==> src/rtl/mem_port_arbiter_if.sv <==
// Bundle between the cache/store-buffer front end, the memory port and the arbiter.
// Latency: none. This file only groups signals.
// Backpressure: mem_ready is the only stall. Requesters hold their level requests until they receive a pulse.
// Ports:
//   requesters  imiss_req/addr, dmiss_req/addr, sb_req/addr/data -> arbiter
//   pulses      ifill, dfill, sb_ack, fill_data, busy            <- arbiter
//   memory      mem_req/we/addr/wdata <- arbiter, mem_ready/rdata -> arbiter
interface mem_port_arbiter_if #(
  parameter int ADDR_W = 32,
  parameter int DATA_W = 32,
  parameter int LINE_W = 128
);
  logic              imiss_req;
  logic [ADDR_W-1:0] imiss_addr;
  logic              dmiss_req;
  logic [ADDR_W-1:0] dmiss_addr;
  logic              sb_req;
  logic [ADDR_W-1:0] sb_addr;
  logic [DATA_W-1:0] sb_data;
  logic              ifill;
  logic              dfill;
  logic              sb_ack;
  logic [LINE_W-1:0] fill_data;
  logic              mem_req;
  logic              mem_we;
  logic [ADDR_W-1:0] mem_addr;
  logic [DATA_W-1:0] mem_wdata;
  logic              mem_ready;
  logic [LINE_W-1:0] mem_rdata;
  logic              busy;

  // Arbiter side.
  modport master (
    input  imiss_req, imiss_addr, dmiss_req, dmiss_addr, sb_req, sb_addr, sb_data,
    input  mem_ready, mem_rdata,
    output ifill, dfill, sb_ack, fill_data, busy,
    output mem_req, mem_we, mem_addr, mem_wdata
  );

  // Front end and memory model side.
  modport slave (
    output imiss_req, imiss_addr, dmiss_req, dmiss_addr, sb_req, sb_addr, sb_data,
    output mem_ready, mem_rdata,
    input  ifill, dfill, sb_ack, fill_data, busy,
    input  mem_req, mem_we, mem_addr, mem_wdata
  );
endinterface

==> src/rtl/mem_port_arbiter.sv <==
// Shares one memory port among I-fill, D-fill and store drain. Priority is D > I > SB.
// Store drains are forced through after STARVE_MAX lost grants.
// Latency: the pulse comes in the RESP cycle, which follows the cycle with mem_ready.
// That is at least 2 edges after the request is sampled. Throughput is at most one transaction per 3 cycles.
// Backpressure: the arbiter holds mem_req with a stable address and data until mem_ready.
// Requests that arrive while busy wait in IDLE; there is no preemption.
// Ports: clk, rst_n (async, active low), and bus (mem_port_arbiter_if.master).
module mem_port_arbiter #(
  parameter int ADDR_W     = 32,
  parameter int DATA_W     = 32,
  parameter int LINE_W     = 128,
  parameter int STARVE_MAX = 4
) (
  input  logic              clk,
  input  logic              rst_n,
  mem_port_arbiter_if.master bus
);

  typedef enum logic [1:0] {IDLE, ACCESS, RESP} state_t;
  typedef enum logic [1:0] {ID_D, ID_I, ID_SB} id_t;

  localparam logic [3:0] CNT_MAX = 4'(STARVE_MAX);

  state_t            state;
  id_t               cur_id;
  logic [3:0]        starve_cnt;
  logic              mem_req_q, mem_we_q, busy_q;
  logic              ifill_q, dfill_q, sb_ack_q;
  logic [ADDR_W-1:0] mem_addr_q;
  logic [DATA_W-1:0] mem_wdata_q;
  logic [LINE_W-1:0] fill_data_q;

  logic              grant_vld;
  id_t               grant_id;

  // Arbitration is only acted on in IDLE. The starved store drain beats both fills.
  always_comb begin
    grant_vld = bus.dmiss_req | bus.imiss_req | bus.sb_req;
    grant_id  = ID_SB;
    if (bus.sb_req && (starve_cnt == CNT_MAX)) grant_id = ID_SB;
    else if (bus.dmiss_req)                    grant_id = ID_D;
    else if (bus.imiss_req)                    grant_id = ID_I;
    else                                       grant_id = ID_SB;
  end

  always_ff @(posedge clk or negedge rst_n) begin
    if (!rst_n) begin
      state       <= IDLE;
      cur_id      <= ID_D;
      starve_cnt  <= '0;
      mem_req_q   <= 1'b0;
      mem_we_q    <= 1'b0;
      busy_q      <= 1'b0;
      ifill_q     <= 1'b0;
      dfill_q     <= 1'b0;
      sb_ack_q    <= 1'b0;
      mem_addr_q  <= '0;
      mem_wdata_q <= '0;
      fill_data_q <= '0;
    end else begin
      // The pulses are high only in the RESP cycle.
      ifill_q  <= 1'b0;
      dfill_q  <= 1'b0;
      sb_ack_q <= 1'b0;

      // The counter tracks consecutive fill grants taken while a store waits.
      // It clears whenever the store buffer empties, in any state.
      if (state == IDLE && grant_vld && grant_id == ID_SB)
        starve_cnt <= '0;
      else if (!bus.sb_req)
        starve_cnt <= '0;
      else if (state == IDLE && grant_vld && starve_cnt != CNT_MAX)
        starve_cnt <= starve_cnt + 4'd1;

      case (state)
        IDLE: begin
          if (grant_vld) begin
            cur_id    <= grant_id;
            mem_req_q <= 1'b1;
            busy_q    <= 1'b1;
            state     <= ACCESS;
            case (grant_id)
              ID_D: begin
                mem_addr_q <= bus.dmiss_addr;
                mem_we_q   <= 1'b0;
              end
              ID_I: begin
                mem_addr_q <= bus.imiss_addr;
                mem_we_q   <= 1'b0;
              end
              default: begin
                mem_addr_q  <= bus.sb_addr;
                mem_wdata_q <= bus.sb_data;
                mem_we_q    <= 1'b1;
              end
            endcase
          end
        end
        ACCESS: begin
          if (bus.mem_ready) begin
            mem_req_q <= 1'b0;
            if (!mem_we_q) fill_data_q <= bus.mem_rdata;
            dfill_q  <= (cur_id == ID_D);
            ifill_q  <= (cur_id == ID_I);
            sb_ack_q <= (cur_id == ID_SB);
            state    <= RESP;
          end
        end
        RESP: begin
          busy_q <= 1'b0;
          state  <= IDLE;
        end
        default: begin
          mem_req_q <= 1'b0;
          busy_q    <= 1'b0;
          state     <= IDLE;
        end
      endcase
    end
  end

  assign bus.ifill     = ifill_q;
  assign bus.dfill     = dfill_q;
  assign bus.sb_ack    = sb_ack_q;
  assign bus.fill_data = fill_data_q;
  assign bus.mem_req   = mem_req_q;
  assign bus.mem_we    = mem_we_q;
  assign bus.mem_addr  = mem_addr_q;
  assign bus.mem_wdata = mem_wdata_q;
  assign bus.busy      = busy_q;

endmodule

==> src/flat_wrapper.sv <==
// flat-port wrapper written by rule: the top's interface ports become plain ports
module mem_port_arbiter_flat 
#(
  parameter int ADDR_W     = 32,
  parameter int DATA_W     = 32,
  parameter int LINE_W     = 128,
  parameter int STARVE_MAX = 4
)
  (clk, rst_n, bus_imiss_req, bus_imiss_addr, bus_dmiss_req, bus_dmiss_addr, bus_sb_req, bus_sb_addr, bus_sb_data, bus_mem_ready, bus_mem_rdata, bus_ifill, bus_dfill, bus_sb_ack, bus_fill_data, bus_busy, bus_mem_req, bus_mem_we, bus_mem_addr, bus_mem_wdata);
  mem_port_arbiter_if #(.ADDR_W(ADDR_W), .DATA_W(DATA_W), .LINE_W(LINE_W)) bus_i ();
  input  logic clk;
  input  logic rst_n;
  input wire logic [$bits(bus_i.imiss_req)-1:0] bus_imiss_req;
  input wire logic [$bits(bus_i.imiss_addr)-1:0] bus_imiss_addr;
  input wire logic [$bits(bus_i.dmiss_req)-1:0] bus_dmiss_req;
  input wire logic [$bits(bus_i.dmiss_addr)-1:0] bus_dmiss_addr;
  input wire logic [$bits(bus_i.sb_req)-1:0] bus_sb_req;
  input wire logic [$bits(bus_i.sb_addr)-1:0] bus_sb_addr;
  input wire logic [$bits(bus_i.sb_data)-1:0] bus_sb_data;
  input wire logic [$bits(bus_i.mem_ready)-1:0] bus_mem_ready;
  input wire logic [$bits(bus_i.mem_rdata)-1:0] bus_mem_rdata;
  output wire logic [$bits(bus_i.ifill)-1:0] bus_ifill;
  output wire logic [$bits(bus_i.dfill)-1:0] bus_dfill;
  output wire logic [$bits(bus_i.sb_ack)-1:0] bus_sb_ack;
  output wire logic [$bits(bus_i.fill_data)-1:0] bus_fill_data;
  output wire logic [$bits(bus_i.busy)-1:0] bus_busy;
  output wire logic [$bits(bus_i.mem_req)-1:0] bus_mem_req;
  output wire logic [$bits(bus_i.mem_we)-1:0] bus_mem_we;
  output wire logic [$bits(bus_i.mem_addr)-1:0] bus_mem_addr;
  output wire logic [$bits(bus_i.mem_wdata)-1:0] bus_mem_wdata;
  assign bus_i.imiss_req = bus_imiss_req;
  assign bus_i.imiss_addr = bus_imiss_addr;
  assign bus_i.dmiss_req = bus_dmiss_req;
  assign bus_i.dmiss_addr = bus_dmiss_addr;
  assign bus_i.sb_req = bus_sb_req;
  assign bus_i.sb_addr = bus_sb_addr;
  assign bus_i.sb_data = bus_sb_data;
  assign bus_i.mem_ready = bus_mem_ready;
  assign bus_i.mem_rdata = bus_mem_rdata;
  assign bus_ifill = bus_i.ifill;
  assign bus_dfill = bus_i.dfill;
  assign bus_sb_ack = bus_i.sb_ack;
  assign bus_fill_data = bus_i.fill_data;
  assign bus_busy = bus_i.busy;
  assign bus_mem_req = bus_i.mem_req;
  assign bus_mem_we = bus_i.mem_we;
  assign bus_mem_addr = bus_i.mem_addr;
  assign bus_mem_wdata = bus_i.mem_wdata;
  mem_port_arbiter #(.ADDR_W(ADDR_W), .DATA_W(DATA_W), .LINE_W(LINE_W), .STARVE_MAX(STARVE_MAX)) u_core (.clk(clk), .rst_n(rst_n), .bus(bus_i));
endmodule
==> config.mk <==
export PLATFORM = ihp-sg13g2
export DESIGN_NAME = mem_port_arbiter_flat
export DESIGN_NICKNAME = d
export VERILOG_FILES = /design/src/rtl/mem_port_arbiter_if.sv /design/src/rtl/mem_port_arbiter.sv /design/src/flat_wrapper.sv
export SDC_FILE = /design/constraint.sdc
export NUM_CORES = 1
export LEC_CHECK = 0
export BUFFER_PORTS_ARGS = -buffer_cell sg13g2_buf_4
export CORE_MARGIN = 35
export CORE_UTILIZATION = 35
export DETAILED_ROUTE_END_ITERATION = 7
export PLACE_DENSITY = 0.72
export RECOVER_POWER = 25
export REMOVE_ABC_BUFFERS = 1
export SLEW_MARGIN = 10
export SYNTH_ARGS = -nofsm -noshare
export SYNTH_HDL_FRONTEND = slang
export SYNTH_SLANG_ARGS = --single-unit
export TNS_END_PERCENT = 10
==> constraint.sdc <==
create_clock -name clk -period 1.45 [get_ports clk]
set_input_delay 0.29 -clock clk [delete_from_list [all_inputs] [get_ports clk]]
set_output_delay 0.29 -clock clk [all_outputs]
set_load 0.05 [all_outputs]
== Word level (Yosys, flattened, before mapping) ==
Cells that the tools add are included.

* Register bits: 206
* Bits of input ports: 262
* Output and inout bits: 198
* Logic and storage cells: 65

* $add $sub $neg: 1
* Equality and inequality tests: 11
* Multiplexer cells: 21
* Bitwise gates (word level): 6
* Reduce and logical (&&, ||, !) cells: 14

{| class="wikitable"
|+ Operators with widths
! operator !! number
|-
| 32-bit case mux with 2 select lines || 1
|-
| 4-bit 2-to-1 mux || 3
|-
| 2-bit 2-to-1 mux || 5
|-
| 1-bit 2-to-1 mux || 9
|-
| 3-bit AND reduction || 3
|-
| 2-bit by 1-bit equality test with 1-bit output (second input constant) || 3
|-
| 2-bit equality test (second input constant) || 3
|-
| 2-bit zero test || 3
|-
| 2-bit AND reduction || 3
|-
| 4-bit by 1-bit adder with 4-bit output (second input constant) || 1
|-
| 4-bit by 3-bit equality test with 1-bit output (second input constant) || 1
|-
| 1-bit logical AND || 4
|-
| 4-bit by 3-bit inequality test with 1-bit output (second input constant) || 1
|-
| 1-bit NOT || 4
|-
| 2-bit case mux with 2 select lines || 1
|-
| 3-bit by 1-bit inequality test with 1-bit output (second input constant) || 1
|-
| 1-bit case mux with 3 select lines || 1
|-
| 2-bit by 1-bit inequality test with 1-bit output (second input constant) || 1
|-
| 2-bit inequality test (second input constant) || 1
|-
| 1-bit OR || 2
|-
| 1-bit case mux with 2 select lines || 1
|-
| 2-bit OR reduction || 1
|}

== Longest topological paths before layout ==
Gate-level depths: netlist (run 1).

* Depth in word-level cells: 7
* Depth in mapped cells: 9
* Mapped depth without buffers: 4

== Worst setup path after synthesis (run 1) ==
OpenSTA, ideal clock, no wires.

* Path type: input port to flip-flop
* Start: in bus_dmiss_req
* End: reg u_core.mem_wdata_q[10], in the netlist u_core.bus.mem_wdata[10]
* Library setup time: 0.123 ns
* Arrival: 1.017 ns
* Required time: 1.327 ns
* Slack: 0.310 ns
* Cell stages on the path: 8
* Buffers on the path: 4
* Path through: buf_2 -> nor2_2 -> a21o_1 -> buf_4 -> a21oi_2 -> buf_8 -> buf_16 -> mux2_1

* Longest elaborated chain between the ends: 6
* Elaborated cells between the ends (all ways): 9
* Those cells by class: 1 x eq/ne; 2 x mux; 3 x bitwise; 3 x reduce/logical

{| class="wikitable"
|+ Ends and longest elaborated chain
! element !! RTL line !! text
|-
| start, declared || flat_wrapper.sv:15 || <nowiki>input wire logic [$bits(bus_i.dmiss_req)-1:0] bus_dmiss_req;</nowiki>
|-
| 2-bit 2-to-1 mux || mem_port_arbiter.sv:41 || <nowiki>else if (bus.dmiss_req) grant_id = ID_D;</nowiki>
|-
| 2-bit 2-to-1 mux || mem_port_arbiter.sv:40 || <nowiki>if (bus.sb_req && (starve_cnt == CNT_MAX)) grant_id = ID_SB;</nowiki>
|-
| 2-bit by 1-bit equality test with 1-bit output or 2-bit zero test (tied branches) || mem_port_arbiter.sv:82 || <nowiki>case (grant_id)</nowiki>
|-
| 2-bit OR reduction (no line) || n/a ||
|-
| 1-bit NOT (no line) || n/a ||
|-
| 3-bit AND reduction (no line) * || n/a ||
|-
| end signal, assigned || mem_port_arbiter.sv:93 || <nowiki>mem_wdata_q <= bus.sb_data;</nowiki>
|-
| end, declared || mem_port_arbiter.sv:30 || <nowiki>logic [DATA_W-1:0] mem_wdata_q;</nowiki>
|}

Mark *: on every way between the ends. The rest lies on a longest branch, timed or not.
A chain may end at the register's enable or synchronous reset.

== Worst setup path after layout (run 1) ==
* Start: reg u_core.starve_cnt[2]
* End: reg u_core.mem_addr_q[6], in the netlist u_core.bus.mem_addr[6]

* Longest elaborated chain between the ends: 5
* Elaborated cells between the ends (all ways): 6
* Those cells by class: 2 x eq/ne; 2 x mux; 2 x reduce/logical

{| class="wikitable"
|+ Ends and longest elaborated chain
! element !! RTL line !! text
|-
| start, declared || mem_port_arbiter.sv:26 || <nowiki>logic [3:0] starve_cnt;</nowiki>
|-
| start signal, assigned || mem_port_arbiter.sv:73 || <nowiki>starve_cnt <= starve_cnt + 4'd1;</nowiki>
|-
| 4-bit by 3-bit equality test with 1-bit output * || mem_port_arbiter.sv:40 ||
|-
| 1-bit logical AND * || mem_port_arbiter.sv:40 ||
|-
| 2-bit 2-to-1 mux * || mem_port_arbiter.sv:40 ||
|-
| 2-bit by 1-bit equality test with 1-bit output or 2-bit zero test (tied branches) || mem_port_arbiter.sv:82 ||
|-
| 32-bit case mux with 2 select lines * || mem_port_arbiter.sv:82 ||
|-
| end signal, assigned || mem_port_arbiter.sv:84 || <nowiki>mem_addr_q <= bus.dmiss_addr;</nowiki>
|-
| end signal, assigned || mem_port_arbiter.sv:88 || <nowiki>mem_addr_q <= bus.imiss_addr;</nowiki>
|-
| end signal, assigned || mem_port_arbiter.sv:92 || <nowiki>mem_addr_q <= bus.sb_addr;</nowiki>
|-
| end, declared || mem_port_arbiter.sv:29 || <nowiki>logic [ADDR_W-1:0] mem_addr_q;</nowiki>
|}

Marked as above.

==> results.sh, run 1 <==
export IMPL_yosysSeqAreaShare=0.630
export IMPL_fin_cells=1238
export IMPL_drc=0
export IMPL_tritoncts="done"
export IMPL_clock_latency_ps=290
export IMPL_hold_viol=0
export IMPL_root_buffer="buf_8"
export IMPL_cap_violations=0
export IMPL_synth_compound_area_frac=0.0856
export IMPL_total_power_w=0.0292
export IMPL_grt_ovfl_total=0
export IMPL_crit_path_start_kind="register"
export IMPL_status="finished clean"
export IMPL_initial_core_util=0.360
export IMPL_finalCriticalPeriod_ps=1280
export IMPL_grt_max_degree=9
export IMPL_hold_class="primary input to register"
export IMPL_ys_types=26
export IMPL_dp_hpwl_mm=44.5
export IMPL_wl_metal2_mm=23.9
export IMPL_place_congestion=0.636
export IMPL_nWellTaps=0
export IMPL_drv_fanout=0
export IMPL_setup_violations=0
export IMPL_relSlewSlack=0.898
export IMPL_routed_wl_mm=50.9
export IMPL_first_iter_violations=333
export IMPL_grt_pass1_wl_mm=69.4
export IMPL_grt_pass1_vias=7695
export IMPL_cts_repair_resized=0
export IMPL_dieWidth_um=283
export IMPL_setup_worst_path_end_class="register"
export IMPL_cts_sinks=205
export IMPL_diodes=0
export IMPL_rr_worst_depth=7
export IMPL_fin_skew_ps=4.66
export IMPL_drt_pass1_iter_count=4
export IMPL_drt_wirelength_per_cell_um=41.1
export IMPL_ys_seq_elements=205
export IMPL_maxSlewViolCount=0
export IMPL_avgSynthCellArea_um2=23.4
export IMPL_final_area_mm2=0.0242
export IMPL_cts_buffers=31
export IMPL_arrival_ps=1450
export IMPL_tightestPinTransition_ps=256
export IMPL_syn_inst=682
export IMPL_path_clk_slew_ps=30
export IMPL_rsz0062_at_grt="false"
export IMPL_die_h_um=283
export IMPL_fmax_mhz=782
export IMPL_ant_nets=0
export IMPL_vias=6917
export IMPL_ioPinCount=460
export IMPL_areaGrowthSynthToFinish_pct=51.5
export IMPL_hold_depth=2
export IMPL_coreArea_mm2=0.0443
export IMPL_synth_mux_area_frac=0.184
export IMPL_worstPathRequired_ps=1620
export IMPL_layout_setup_ws_ps=170
export IMPL_track_usage=0.0798
export IMPL_synth_xor_area_share=0
export IMPL_wl_metal4_mm=1.27
export IMPL_core_rowCount=55
export IMPL_antenna_found_initial=0
export IMPL_period_share=0.882
export IMPL_yosys_warnings=1
export IMPL_postCtsSetupBuffers=0
export IMPL_cts_max_level=2
export IMPL_fin_nets=1499
export IMPL_max_vdd_ir_drop_mv=11.4
export IMPL_dp_slack_ps=91.6
export IMPL_port_buffers=459
export IMPL_crit_fanout=8
export IMPL_placedCellCount=1204
export IMPL_clk_path_buf_depth=3
export IMPL_criticalPathCategory="register to register"
export IMPL_synth_comb_area_leader="multiplexers"
export IMPL_cellPowerDensity_mw_per_mm2=1210
export IMPL_leakage_nw=1500
export IMPL_wl_metal3_mm=25.7
export IMPL_drive_gt1_frac=0.419
export IMPL_postCtsHoldBufs=0
export IMPL_viasPerCell=5.59
export IMPL_place_area_mm2=0.0228
export IMPL_syn_area_mm2=0.0160
export IMPL_die_area_mm2=0.0804
export IMPL_yosys_area_share_simple=0.0297
-- sequential cells by signal, indices dropped and copies added (netlist names) --
register,cells
u_core.bus.fill_data,128
u_core.bus.mem_addr,32
u_core.bus.mem_wdata,32
u_core.starve_cnt,4
u_core.cur_id,2
u_core.state,2
u_core.bus.busy,1
u_core.bus.dfill,1
u_core.bus.ifill,1
u_core.bus.mem_req,1
u_core.bus.sb_ack,1
-- per-layer routing --
metal / part of all wire / global-route usage / vias to the layer above
Metal1: - / - / 3628
Metal3: 0.50 / 0.146 / 83
Metal5: 0 / 0 / -
Metal4: 0.025 / 0 / 0
Metal2: 0.47 / 0.176 / 3206
-- metrics by stage --
| stage | setup TNS [ps] | utilization | hold WS [ps] |
|---|---|---|---|
| 2_1_floorplan | -219260 | - | 235 |
| 3_3_place_gp | 0 | 0.515 | 254 |
| 3_5_place_dp | 0 | 0.515 | 264 |
| 4_1_cts | 0 | 0.547 | 152 |
| 5_1_grt | 0 | 0.546 | 150 |
| 6_report | 0 | 0.546 | 173 |
-- cell type report --
class                           count  area [um^2]
Clock buffer                       34         1410
Fill cell                        2295        20100
Inverter                           68          370
Multi-Input combinational cell    361         4780
Sequential cell                   205        10000
Timing Repair Buffer              570         7570
-- synthesized netlist by cell type, drive strengths merged --
cell type / number / share of area
nand2: 34 / 0.015
a21o: 3 / 0.0024
dfrbpq: 205 / 0.63
buf: 48 / 0.048
nand3: 3 / 0.0017
nor2: 5 / 0.0027
a21oi: 37 / 0.021
inv: 68 / 0.023
nor2b: 2 / 0.0011
nand2b: 1 / 0.00057
o21ai: 68 / 0.039
mux2: 162 / 0.18
and3: 2 / 0.0016
or2: 2 / 0.0011
nor4: 1 / 0.00068
a22oi: 34 / 0.023
nor3: 4 / 0.0023
nand4: 1 / 0.00068
nand3b: 1 / 0.00080
or4: 1 / 0.00091
-- worst max-delay path, cell delays in order (launching register included) --
cell	delay (ps)
dfrbpq_1	210
nor2b_1	140
nand3_1	150
buf_2	150
buf_1	150
buf_1	160
a21oi_1	110
o21ai_1	70
-- final timing paths --
check	start	end	slack [ps]
hold reg to reg	u_core.cur_id[0]	u_core.bus.dfill	270
setup reg to reg	u_core.starve_cnt[2]	u_core.bus.mem_addr[6]	170
min in group asynchronous	rst_n	u_core.bus.fill_data[85]	440
hold / removal	bus_mem_ready	u_core.state[0]	170
max in group asynchronous	rst_n	u_core.bus.fill_data[27]	430
setup / recovery	u_core.starve_cnt[2]	u_core.bus.mem_addr[6]	170
-- report_power, final --
part	internal (W)	switching [W]
clock network	0.00309	0.00160
logic	0.00486	0.00712
registers	0.0115	0.00103
total	0.0194	0.00974
-- placed cells by master (no fill, tap or decap), types with 28 or more instances in the layout --
cell,count
a21oi_1,36
nand2_1,34
o21ai_1,68
buf_16,28
dfrbpq_1,205
buf_1,88
a22oi_1,34
inv_1,68
buf_4,462
mux2_1,162
-- kinds of logic (layout without fill, tap and decap cells) --
family	Yosys count	after routing
AND/OR/NAND/NOR	57	57
multiplexers	162	162
flip-flops	205	205
AO/OA/AOI/OAI	142	142
buffers and inverters	116	672
Note: power is estimated with default switching activity, not from simulation.
==> inputs of run 2 (changes only) <==
- GPL_TIMING_DRIVEN: default -> 0
==> results.sh, run 2 (synthesis gave the netlist of run 1 again) <==
export IMPL_grt_max_degree=9
export IMPL_layout_commonest_cell="buf_4"
export IMPL_arrival_ps=1580
export IMPL_holdWs_ps=154
export IMPL_grt_ovfl_total=0
export IMPL_cap_violations=0
export IMPL_vias=7123
export IMPL_drt_wirelength_per_cell_um=43.4
export IMPL_cts_max_level=2
export IMPL_track_usage=0.0836
export IMPL_layout_setup_ws_ps=40.9
export IMPL_coreArea_mm2=0.0443
export IMPL_cts_sinks=205
export IMPL_rsz0062_at_grt="true"
export IMPL_layout_common_cells="460 x buf_4, 204 x dfrbpq_1, 162 x mux2_1"
export IMPL_first_iter_violations=384
export IMPL_max_vdd_ir_drop_mv=10.8
export IMPL_internal_power_w=0.0194
export IMPL_areaGrowthSynthToFinish_pct=51.4
export IMPL_fin_skew_ps=6.98
export IMPL_ioPinCount=460
export IMPL_routed_wl_mm=53.6
export IMPL_hold_class="primary input to register"
export IMPL_setup_violations=0
export IMPL_grt_pass1_wl_mm=72.2
export IMPL_dp_hpwl_mm=45.9
export IMPL_fin_util=0.545
export IMPL_final_area_mm2=0.0241
export IMPL_wl_metal2_mm=26.0
export IMPL_fmax_mhz=710
export IMPL_criticalPathCategory="primary input to register"
export IMPL_core_rowCount=55
export IMPL_switchingPower_w=0.00984
export IMPL_dp_slack_ps=-994
export IMPL_total_power_w=0.0292
export IMPL_leakage_nw=1500
export IMPL_tightestPinTransition_ps=283
export IMPL_relSlewSlack=0.887
export IMPL_power_frac_seq=0.427
export IMPL_switching_share=0.337
export IMPL_port_buffers=459
export IMPL_drt_pass1_iter_count=4
export IMPL_p_clk_frac=0.162
export IMPL_status="finished clean"
export IMPL_clk_path_buf_depth=3
export IMPL_crit_fanout=8
export IMPL_die_h_um=283
export IMPL_place_congestion=0.627
export IMPL_die_area_mm2=0.0804
export IMPL_ant_nets=0
export IMPL_grt_pass1_vias=7794
export IMPL_clock_latency_ps=300
export IMPL_fin_nets=1496
export IMPL_dieWidth_um=283
export IMPL_viasPerCell=5.77
export IMPL_root_buffer="buf_8"
export IMPL_setup_worst_path_end_class="register"
export IMPL_finalCriticalPeriod_ps=1410
export IMPL_period_share=0.972
export IMPL_drc=0
export IMPL_cts_buffers=31
export IMPL_initial_core_util=0.360
export IMPL_worstPathRequired_ps=1620
export IMPL_cellPowerDensity_mw_per_mm2=1210
export IMPL_path_clk_slew_ps=30
export IMPL_wl_metal3_mm=26.9
export IMPL_place_area_mm2=0.0226
export IMPL_crit_path_start_kind="primary input"
export IMPL_wl_metal4_um=754
export IMPL_antenna_found_initial=0
export IMPL_maxSlewViolCount=0
export IMPL_diodes=0
export IMPL_largest_reg_flops=128
export IMPL_nWellTaps=0
export IMPL_drive_gt1_frac=0.420
export IMPL_drv_fanout=0
export IMPL_combPwrFrac=0.411
export IMPL_hold_viol=0
export IMPL_tritoncts="done"
## run 2: path summary, 6_finish.rpt
path	start	to	slack, ps	cells after the start
max in group asynchronous	rst_n	u_core.bus.mem_wdata[29]	180	5
min in group asynchronous	rst_n	u_core.bus.fill_data[85]	640	3
worst max-delay path	bus_dmiss_req	u_core.bus.mem_wdata[14]	40	10
worst min register to register	u_core.cur_id[0]	u_core.bus.dfill	250	1
worst max register to register	u_core.state[0]	u_core.bus.mem_wdata[14]	60	7
worst min-delay path	bus_mem_ready	u_core.state[0]	150	2
## run 2: metal layers
metal   up-vias  global-route usage  part of all wire
Metal5        -                   0                 0
Metal4        0             0.00126             0.014
Metal3       82               0.151              0.50
Metal2     3420               0.185              0.48
Metal1     3621                   -                 -
## run 2: metrics by stage
stage               cells  TNS [ps]
finish               1235         0
global route         1235     -67.1
CTS                  1233         0
detailed placement   1197    -60210
floorplan             634   -219260
global placement     1093   -496230
## run 2: layout make-up
type / instances / area (um^2)
Fill cell: 2301 / 20200
Multi-Input combinational cell: 361 / 4780
Sequential cell: 205 / 10000
Inverter: 68 / 370
Clock buffer: 34 / 1410
Timing Repair Buffer: 567 / 7540
## run 2: power groups by stage
stage | Clock (W) | Combinational [W] | Sequential, W
finish | 0.00474 | 0.0120 | 0.0125
CTS | 0.00480 | 0.0122 | 0.0125
global placement | 0 | 0.0124 | 0.0124
floorplan | 0 | 0.00294 | 0.0167
detailed placement | 0 | 0.0120 | 0.0125
global route | 0.00497 | 0.0126 | 0.0127
## run 2: what timing repair did
| item | CTS | global route |
|---|---|---|
| hold buffers | 0 | 0 |
| endpoints found under the hold margin | 0 | 0 |
| setup endpoints to repair | 125 | 127 |
| resized for setup | 31 | 12 |
| cloned | 0 | 0 |
| pin swaps | 2 | 3 |
| setup buffers | 4 | 2 |
## run 2: critical path, cell delays in order
cell and delay (ps):
buf_4 60, buf_1 150, buf_4 170, nor2_2 60
a21o_2 150, buf_2 130, a21oi_2 120, buf_8 110
buf_2 140, mux2_1 190
==> inputs of run 3 (changes only) <==
==> constraint.sdc (replaced) <==
create_clock -name clk -period 1.45 [get_ports clk]
set_input_delay 0.2175 -clock clk [delete_from_list [all_inputs] [get_ports clk]]
set_output_delay 0.2175 -clock clk [all_outputs]
set_load 0.05 [all_outputs]
==> results.sh, run 3 (synthesis gave the netlist of run 1 again) <==
export IMPL_cp_startpoint="u_core.starve_cnt[2]"
export IMPL_final_area_mm2=0.0241
export IMPL_path_clk_slew_ps=30
export IMPL_dp_hpwl_mm=45.9
export IMPL_worstReg2RegEnd="u_core.bus.mem_wdata[14]"
export IMPL_nFillCells=2302
export IMPL_largest_reg_flops=128
export IMPL_cts_sinks=205
export IMPL_fmax_mhz=717
export IMPL_arrival_ps=1570
export IMPL_grtUsagemetal3=0.151
export IMPL_hold_class="primary input to register"
export IMPL_cts_buffers=31
export IMPL_criticalPathCategory="register to register"
export IMPL_grt_use_metal2=0.185
export IMPL_cap_violations=0
export IMPL_coreArea_mm2=0.0443
export IMPL_drt_pass1_iter_count=4
export IMPL_tightestPinTransition_ps=283
export IMPL_fin_skew_ps=6.65
export IMPL_crit_path_start_kind="register"
export IMPL_crit_fanout=8
export IMPL_grt_ovfl_total=0
export IMPL_place_area_mm2=0.0226
export IMPL_setup_worst_path_end_class="register"
export IMPL_grt_pass1_wl_mm=72.2
export IMPL_leakage_nw=1500
export IMPL_initial_core_util=0.360
export IMPL_power_frac_seq=0.427
export IMPL_vias=7106
export IMPL_relSlewSlack=0.887
export IMPL_grt_pass1_vias=7794
export IMPL_max_vdd_ir_drop_mv=11.5
export IMPL_drt_wirelength_per_cell_um=43.4
export IMPL_dieWidth_um=283
export IMPL_die_h_um=283
export IMPL_worst_r2r_setup_slack_ps=50
export IMPL_min_from="bus_mem_ready"
export IMPL_worstPathRequired_ps=1620
export IMPL_setup_violations=0
export IMPL_tritoncts="done"
export IMPL_drc=0
export IMPL_hold_viol=0
export IMPL_port_buffers=459
export IMPL_die_area_mm2=0.0804
export IMPL_grt_busiest_layer="Metal2"
export IMPL_rr_worst_depth=7
export IMPL_routed_wl_mm=53.6
export IMPL_fin_nets=1495
export IMPL_antenna_found_initial=0
export IMPL_critical_path_endpoint="u_core.bus.mem_wdata[14]"
export IMPL_fin_util=0.545
export IMPL_p_clk_frac=0.162
export IMPL_status="finished clean"
export IMPL_grt_max_degree=9
export IMPL_period_share=0.962
export IMPL_layout_commonest_cell="buf_4"
export IMPL_layout_common_cells="456 x buf_4, 203 x dfrbpq_1, 162 x mux2_1"
export IMPL_holdWs_ps=82.7
export IMPL_internal_power_w=0.0194
export IMPL_switching_share=0.337
export IMPL_ant_nets=0
export IMPL_viasPerCell=5.76
export IMPL_tns_ps=0
export IMPL_maxSlewViolCount=0
export IMPL_place_congestion=0.627
export IMPL_track_usage=0.0836
export IMPL_clk_path_buf_depth=3
export IMPL_cts_max_level=2
export IMPL_first_iter_violations=340
export IMPL_root_buffer="buf_8"
export IMPL_fin_cells=1234
export IMPL_switchingPower_w=0.00983
export IMPL_drv_fanout=0
export IMPL_ioPinCount=460
export IMPL_combPwrFrac=0.411
export IMPL_clock_latency_ps=300
export IMPL_worstReg2RegStart="u_core.starve_cnt[2]"
export IMPL_core_rowCount=55
export IMPL_rsz0062_at_grt="true"
export IMPL_drive_gt1_frac=0.420
export IMPL_diodes=0
export IMPL_nWellTaps=0
export IMPL_areaGrowthSynthToFinish_pct=51.3
export IMPL_metal4_usage=0.00126
export IMPL_finalCriticalPeriod_ps=1400
export IMPL_placedCellCount=1197
export IMPL_cellPowerDensity_mw_per_mm2=1210
-- run 3: cell count changes in the layout (fill, tap and decap cells not counted) --
cell	previous run	this run
buf_4	460	456
buf_1	87	88
buf_2	16	17
buf_8	9	10
dfrbpq_1	204	203
dfrbpq_2	1	2
-- run 3: critical path, cell delays in order (launching register included) --
cell      delay [ps]
dfrbpq_1         220
nor2b_1          150
nand3_1          190
buf_2            160
a21oi_2          120
buf_8            110
buf_2            140
mux2_1           190
-- run 3: area by class of cell --
| class | instances | area, um^2 | share of cell area |
|---|---|---|---|
| Inverter | 68 | 370 | 0.0153 |
| Clock buffer | 34 | 1410 | 0.0585 |
| Timing Repair Buffer | 566 | 7520 | 0.312 |
| Multi-Input combinational cell | 361 | 4780 | 0.198 |
| Sequential cell | 205 | 10000 | 0.416 |
-- run 3: stage by stage --
step | worst slack, ps | power, W
after floorplan | -1450 | 0.0197
after global placement | -2530 | 0.0248
after detailed placement | -921 | 0.0246
after CTS | 0.206 | 0.0295
after global routing | -23.0 | 0.0302
final | 54.7 | 0.0292
-- run 3: worst min-delay path by stage --
stage,end,slack (ps),cells after the start
after detailed placement,u_core.bus.dfill,240,1
final,u_core.state[0],80,2
after floorplan,u_core.bus.dfill,240,1
after global routing,u_core.state[0],70,2
after global placement,u_core.bus.dfill,250,1
after CTS,u_core.state[0],60,2
-- run 3: layer usage --
layer | routed length (um) | up-vias
Metal1 | - | 3619
Metal2 | 25900 | 3402
Metal3 | 26800 | 85
Metal4 | 827 | 0
Metal5 | 0 | -
-- run 3: timing repair --
| action | CTS | global route |
|---|---|---|
| setup buffers | 4 | 1 |
| hold buffers | 0 | 0 |
| pin swaps | 2 | 2 |
| endpoints found under the setup margin | 116 | 127 |
| resized for setup | 29 | 16 |
-- run 3: power groups by stage --
stage	Sequential, W	Clock, W	Combinational, W
finish	0.0125	0.00474	0.0120
detailed placement	0.0125	0	0.0120
global route	0.0127	0.00497	0.0126
CTS	0.0125	0.00480	0.0122
global placement	0.0124	0	0.0124
floorplan	0.0167	0	0.00294
